==> src/rtl/uart_rx_fifo_engine.sv <==
// UART receive engine: 2-flop synchroniser, oversampled deframer with
// runtime format select, break/glitch handling, and a FWFT FIFO whose
// entries carry {frame_err, parity_err, data}.
// Ports: clk_i/rst_i (sync, active-high), enable_i, baud_tick_i, rx_i,
// data_width_i, parity_mode_i, stop_bits_i, threshold_i, rd_i,
// clear_overrun_i -> data_o, frame_error_o, parity_error_o,
// fifo_empty_o, fifo_full_o, fifo_count_o, threshold_o, overrun_o,
// break_o, rx_busy_o.
module uart_rx_fifo_engine #(
  parameter int OVERSAMPLE = 16,
  parameter int FIFO_DEPTH = 16,
  parameter int CW = $clog2(FIFO_DEPTH) + 1
) (
  input  logic          clk_i,
  input  logic          rst_i,
  input  logic          enable_i,
  input  logic          baud_tick_i,
  input  logic          rx_i,
  input  logic [1:0]    data_width_i,
  input  logic [1:0]    parity_mode_i,
  input  logic          stop_bits_i,
  input  logic [CW-1:0] threshold_i,
  input  logic          rd_i,
  input  logic          clear_overrun_i,
  output logic [7:0]    data_o,
  output logic          frame_error_o,
  output logic          parity_error_o,
  output logic          fifo_empty_o,
  output logic          fifo_full_o,
  output logic [CW-1:0] fifo_count_o,
  output logic          threshold_o,
  output logic          overrun_o,
  output logic          break_o,
  output logic          rx_busy_o
);

  localparam int AW = $clog2(FIFO_DEPTH);
  localparam int TW = $clog2(OVERSAMPLE);
  localparam logic [TW-1:0] HALF_M1 = TW'(OVERSAMPLE / 2 - 1);
  localparam logic [TW-1:0] FULL_M1 = TW'(OVERSAMPLE - 1);
  localparam logic [CW-1:0] DEPTH = CW'(FIFO_DEPTH);

  typedef enum logic [2:0] {
    S_IDLE, S_START, S_DATA, S_PARITY,
    S_STOP1, S_STOP2, S_PUSH, S_WAIT
  } state_t;

  state_t        state;
  logic [2:0]    sync;
  logic          rx_s;
  logic          fall;
  logic [TW-1:0] tick_cnt;
  logic          mid;
  logic [2:0]    bit_idx;
  logic [2:0]    last_idx;
  logic [7:0]    shreg;
  logic [1:0]    dw;
  logic [1:0]    pm;
  logic          two_stop;
  logic          par_acc;
  logic          any_one;
  logic          frame_err;
  logic          parity_err;
  logic          brk;

  // sync[2] is the previous synchronised sample, for edge detection
  assign rx_s = sync[1];
  assign fall = sync[2] & ~sync[1];
  assign mid = baud_tick_i && (tick_cnt == FULL_M1);
  assign last_idx = {1'b1, dw};
  assign rx_busy_o = (state != S_IDLE);

  always_ff @(posedge clk_i) begin
    if (rst_i) sync <= '1;
    else sync <= {sync[1:0], rx_i};
  end

  always_ff @(posedge clk_i) begin
    if (rst_i) begin
      state      <= S_IDLE;
      tick_cnt   <= '0;
      bit_idx    <= '0;
      shreg      <= '0;
      dw         <= '0;
      pm         <= '0;
      two_stop   <= 1'b0;
      par_acc    <= 1'b0;
      any_one    <= 1'b0;
      frame_err  <= 1'b0;
      parity_err <= 1'b0;
      brk        <= 1'b0;
      break_o    <= 1'b0;
    end else if (!enable_i) begin
      state    <= S_IDLE;
      tick_cnt <= '0;
      break_o  <= 1'b0;
    end else begin
      break_o <= 1'b0;
      if (baud_tick_i) tick_cnt <= tick_cnt + 1'b1;
      case (state)
        S_IDLE: begin
          if (fall) begin
            state    <= S_START;
            tick_cnt <= '0;
          end
        end
        S_START: begin
          if (baud_tick_i && tick_cnt == HALF_M1) begin
            tick_cnt <= '0;
            if (!rx_s) begin
              state      <= S_DATA;
              dw         <= data_width_i;
              pm         <= parity_mode_i;
              two_stop   <= stop_bits_i;
              bit_idx    <= '0;
              shreg      <= '0;
              par_acc    <= 1'b0;
              any_one    <= 1'b0;
              frame_err  <= 1'b0;
              parity_err <= 1'b0;
              brk        <= 1'b0;
            end else begin
              state <= S_IDLE;
            end
          end
        end
        S_DATA: begin
          if (mid) begin
            tick_cnt       <= '0;
            shreg[bit_idx] <= rx_s;
            par_acc        <= par_acc ^ rx_s;
            any_one        <= any_one | rx_s;
            bit_idx        <= bit_idx + 3'd1;
            if (bit_idx == last_idx)
              state <= pm[1] ? S_STOP1 : S_PARITY;
          end
        end
        S_PARITY: begin
          if (mid) begin
            tick_cnt   <= '0;
            parity_err <= (par_acc ^ rx_s) != pm[0];
            any_one    <= any_one | rx_s;
            state      <= S_STOP1;
          end
        end
        S_STOP1: begin
          if (mid) begin
            tick_cnt <= '0;
            if (!rx_s && !any_one) begin
              // break: all-zero frame, stored as a framing error
              brk        <= 1'b1;
              frame_err  <= 1'b1;
              parity_err <= 1'b0;
              break_o    <= 1'b1;
              state      <= S_PUSH;
            end else begin
              frame_err <= frame_err | ~rx_s;
              state     <= two_stop ? S_STOP2 : S_PUSH;
            end
          end
        end
        S_STOP2: begin
          if (mid) begin
            tick_cnt  <= '0;
            frame_err <= frame_err | ~rx_s;
            state     <= S_PUSH;
          end
        end
        S_PUSH: begin
          tick_cnt <= '0;
          state    <= brk ? S_WAIT : S_IDLE;
        end
        S_WAIT: begin
          if (rx_s) begin
            tick_cnt <= '0;
            state    <= S_IDLE;
          end
        end
        default: state <= S_IDLE;
      endcase
    end
  end

  logic [9:0]    mem [FIFO_DEPTH];
  logic [9:0]    head;
  logic [AW-1:0] wr_ptr;
  logic [AW-1:0] rd_ptr;
  logic          push;
  logic          pop;
  logic          accept;

  assign push = (state == S_PUSH);
  assign fifo_empty_o = (fifo_count_o == '0);
  assign fifo_full_o = (fifo_count_o == DEPTH);
  assign pop = rd_i && !fifo_empty_o;
  // a pop in the same cycle frees the slot being written
  assign accept = push && (!fifo_full_o || rd_i);

  assign head = mem[rd_ptr];
  assign data_o = fifo_empty_o ? 8'h00 : head[7:0];
  assign parity_error_o = !fifo_empty_o && head[8];
  assign frame_error_o = !fifo_empty_o && head[9];

  always_ff @(posedge clk_i) begin
    if (accept) mem[wr_ptr] <= {frame_err, parity_err, shreg};
  end

  always_ff @(posedge clk_i) begin
    if (rst_i) begin
      wr_ptr       <= '0;
      rd_ptr       <= '0;
      fifo_count_o <= '0;
      overrun_o    <= 1'b0;
      threshold_o  <= 1'b0;
    end else begin
      if (accept) wr_ptr <= wr_ptr + 1'b1;
      if (pop) rd_ptr <= rd_ptr + 1'b1;
      unique case (1'b1)
        accept && !pop: fifo_count_o <= fifo_count_o + 1'b1;
        pop && !accept: fifo_count_o <= fifo_count_o - 1'b1;
        default: ;
      endcase
      if (push && !accept) overrun_o <= 1'b1;
      else if (clear_overrun_i) overrun_o <= 1'b0;
      threshold_o <= (threshold_i != '0) &&
                     (fifo_count_o >= threshold_i);
    end
  end

endmodule
==> config.mk <==
export PLATFORM = ihp-sg13g2
export DESIGN_NAME = uart_rx_fifo_engine
export DESIGN_NICKNAME = d
export VERILOG_FILES = /design/src/rtl/uart_rx_fifo_engine.sv
export SDC_FILE = /design/constraint.sdc
export NUM_CORES = 1
export LEC_CHECK = 0
export BUFFER_PORTS_ARGS = -buffer_cell sg13g2_buf_2
export CORE_ASPECT_RATIO = 1.5
export CORE_MARGIN = 24
export CORE_UTILIZATION = 40
export CTS_CLUSTER_DIAMETER = 30
export DETAILED_ROUTE_END_ITERATION = 10
export HOLD_SLACK_MARGIN = 0.08
export PLACE_DENSITY_LB_ADDON = 0.05
export SYNTH_ARGS = -nofsm -noshare
export SYNTH_HDL_FRONTEND = slang
export SYNTH_SLANG_ARGS = --single-unit
==> constraint.sdc <==
create_clock -name clk_i -period 3.1 [get_ports clk_i]
set_clock_uncertainty 0.2 [all_clocks]
set_input_delay 0.31 -clock clk_i [delete_from_list [all_inputs] [get_ports clk_i]]
set_output_delay 0.31 -clock clk_i [all_outputs]
set_load 0.05 [all_outputs]
==> results.md <==
* Capture point of the worst reg-to-reg path: mem[11][1]
* Critical path required time at 2590 ps
* Total wirelength of the detailed-routed design at 35.1 mm
* Number of diodes added for antenna fixing at 0
* Detailed Place HPWL at 26.0 mm
* Pins Over Slew Limit at 0
* Root buffer cell: sg13g2_buf_8
* Number of levels in the clock H-tree at 3
* Utilization after layout at 0.508
* Antenna violations before repair at 0
* Max-Slew Margin vs Limit at 0.791
* First drt pass iteration count at 4
* Die Span X at 227 um
* DRC violations left at 0
* Count of endpoints failing hold in the final timing report at 0
* Slew of the pin with the lowest slew margin at 524 ps
* Placed cells at 1070
* I/O pin count at 38
* Effective utilization at floorplan at 0.406
* Number of global-route vias before repair at 7297
* Final setup fails at 0
* TritonCTS Buffers at 64
* Total routing usage reported by global routing at 0.0665
* Longest Clk Path Bufs at 3
* Startpoint type of the worst setup path: flop
* Die Footprint at 71900 sq um
* Clock-pin slew on the worst setup and hold paths at 20 ps
* CTS sink count at 211
* Count leader, synth: sg13g2_dfrbpq_1
* Core region area at 47400 sq um
* Tapcell count at 0
* Ranking of synthesized cells by area: sg13g2_dfrbpq_1 54%, sg13g2_mux2_1 17%, sg13g2_mux4_1 8.9%
* Post-synthesis to final-layout area growth at 25.1%
* RSZ-0062 raised after global routing: false
* Clock insertion delay at the later pin of the skew report at 330 ps
* Final worst path period need at 2500 ps
* Mapped cell area at 19200 sq um
* Largest driver fanout on the critical path at 8
* Routed via count at 6772
* Worst path arrival time at 1990 ps
* Fmax at 0.400 GHz
* Ratio of routed vias to standard cells at 5.69
* Count of unique library cells instantiated by Yosys at 36
* Max-fanout violation count at 0
* Element type at the critical path end: output pin
* Start-to-end type of the worst setup path: flop to output pin
* Clock tree from TritonCTS: built
* Max-capacitance violation count at 0
* Number of warnings reported in the yosys synthesis log at 1
* Final worst slack at 600 ps
* Cell count after synthesis at 830
* Non-filler cells in the finished layout at 1191
* Part of the Yosys area used for sequential elements at 0.537
* IR drop worst, VDD at 0.00472 V
* Fraction of post-synthesis cell area in the top cell type by area at 0.537
* Register bit total from synthesis at 211
* Overflow left after global routing at 0
* Reg-to-reg setup timing slack at 990 ps
* Power density over cell area at 363 nW/um^2
* Largest net degree at the start of global routing at 9
* Number of standard-cell rows in the floorplan at 70
* Power Total at 8730 uW
* DR WL/cell at 29.5 um
* Pleak at 1.62 uW
* Post-synthesis area per instance at 23.2 sq um
* Hold Path Class: flop to flop
* Worst Reg-to-Reg Cells at 8
* End point of the critical path: data_o[3]
* Most used flip-flop cell after synthesis: sg13g2_dfrbpq_1
* Launch instance of the worst register-to-register path: fifo_count_o[3]
* Violation count after the first detailed-route iteration at 288
* Input/output buffers at 37
* Portion of the clock cycle consumed by the worst path in the final layout at 0.806
* Ratio of cells with drive above 1 in the final layout at 0.127
* Cell type with the highest aggregate area in the netlist: sg13g2_dfrbpq_1
* Worst slack at placement at 892 ps
* Outcome: completed
* Final net count at 1167
* Die outline height at 317 um
* Setup TNS at 0 ps
* Antenna viol nets, final at 0
* Global-route wire length before repair at 53.4 mm
* List of most frequent post-synthesis cells: 211 x sg13g2_dfrbpq_1, 175 x sg13g2_mux2_1, 47 x sg13g2_buf_1, 45 x sg13g2_mux4_1, 44 x sg13g2_nor2_1
* Routability congestion estimate at 0.484
## metrics by stage
| stage | hold WS [ps] | area, sq um |
|---|---|---|
| 6_report | 82.0 | 24100 |
| 3_3_place_gp | 71.2 | 20600 |
| 2_1_floorplan | 66.5 | 20800 |
| 4_1_cts | 84.2 | 24100 |
| 5_1_grt | 103 | 24100 |
| 3_5_place_dp | 73.8 | 20600 |
## per-layer routing
metal	track usage	wire length (um)
Metal3	0.0943	13900
Metal4	0.00166	636
Metal2	0.180	20600
Metal5	0	0
## flip-flops by register name, summed over array words and instances (netlist names), 2 cells and up, named ones only
| signal | cells |
|---|---|
| state | 3 |
| dw | 2 |
| sync | 3 |
| bit_idx | 3 |
| pm | 2 |
| mem | 160 |
| fifo_count_o | 5 |
| rd_ptr | 4 |
| wr_ptr | 4 |
| tick_cnt | 4 |
| shreg | 8 |
## placed cells by master, fill, tap and decap left out, drive strengths merged, types with 2 or more instances in the layout
cell type and instances:
nand4 12, dlygate4sd3 14, and3 2, a21oi 31, nor2 45, xnor2 10
nor4 7, o21ai 29, nor3 21, dfrbpq 211, buf 189, nand2 28
nand3b 3, nand3 24, or2 4, a22oi 6, and2 18, nand2b 11
mux2 175, nor2b 23, tiehi 211, inv 48, mux4 45, or4 3
a221oi 11, xor2 7
## worst min path at each step
stage                  from  endpoint  slack, ps  cells after the start
finish              sync[0]   sync[1]         80                      1
global route        sync[0]   sync[1]        100                      1
CTS                 sync[0]   sync[1]         80                      1
detailed placement  sync[0]   sync[1]         70                      1
global placement    sync[0]   sync[1]         70                      1
floorplan           sync[0]   sync[1]         70                      1
## final cells by class
cell class / instances / area [sq um]
multi-input combinational: 518 / 7760
clock inverter: 33 / 249
clock buffer: 74 / 2960
sequential: 211 / 10300
timing repair buffer: 129 / 1140
tie: 211 / 1530
fill: 2603 / 23300
inverter: 15 / 81.6
## kinds of logic after synthesis
group	share of synthesized area
other cells	0.000377
simple gates	0.0959
compound gates	0.0406
mux	0.254
flops	0.537
xor+xnor	0.0128
buf+inv	0.0590
## worst max-delay path, stage by stage (launching register included)
cell	delay [ps]
sg13g2_dfrbpq_1	360
sg13g2_buf_1	310
sg13g2_buf_1	320
sg13g2_mux4_1	250
sg13g2_mux4_1	200
sg13g2_nor2b_1	70
sg13g2_buf_2	140
## repair_timing
action	4_1_cts	5_1_grt
resized for setup	0	0
endpoints found under the hold margin	16	0
setup buffers	0	0
setup endpoints to repair	0	0
hold buffers	14	0
## power breakdown
group / switching, uW / internal (uW)
Sequential: 44.5 / 3750
Combinational: 387 / 286
Clock: 1180 / 3080
(Power assumes the default switching activity.)
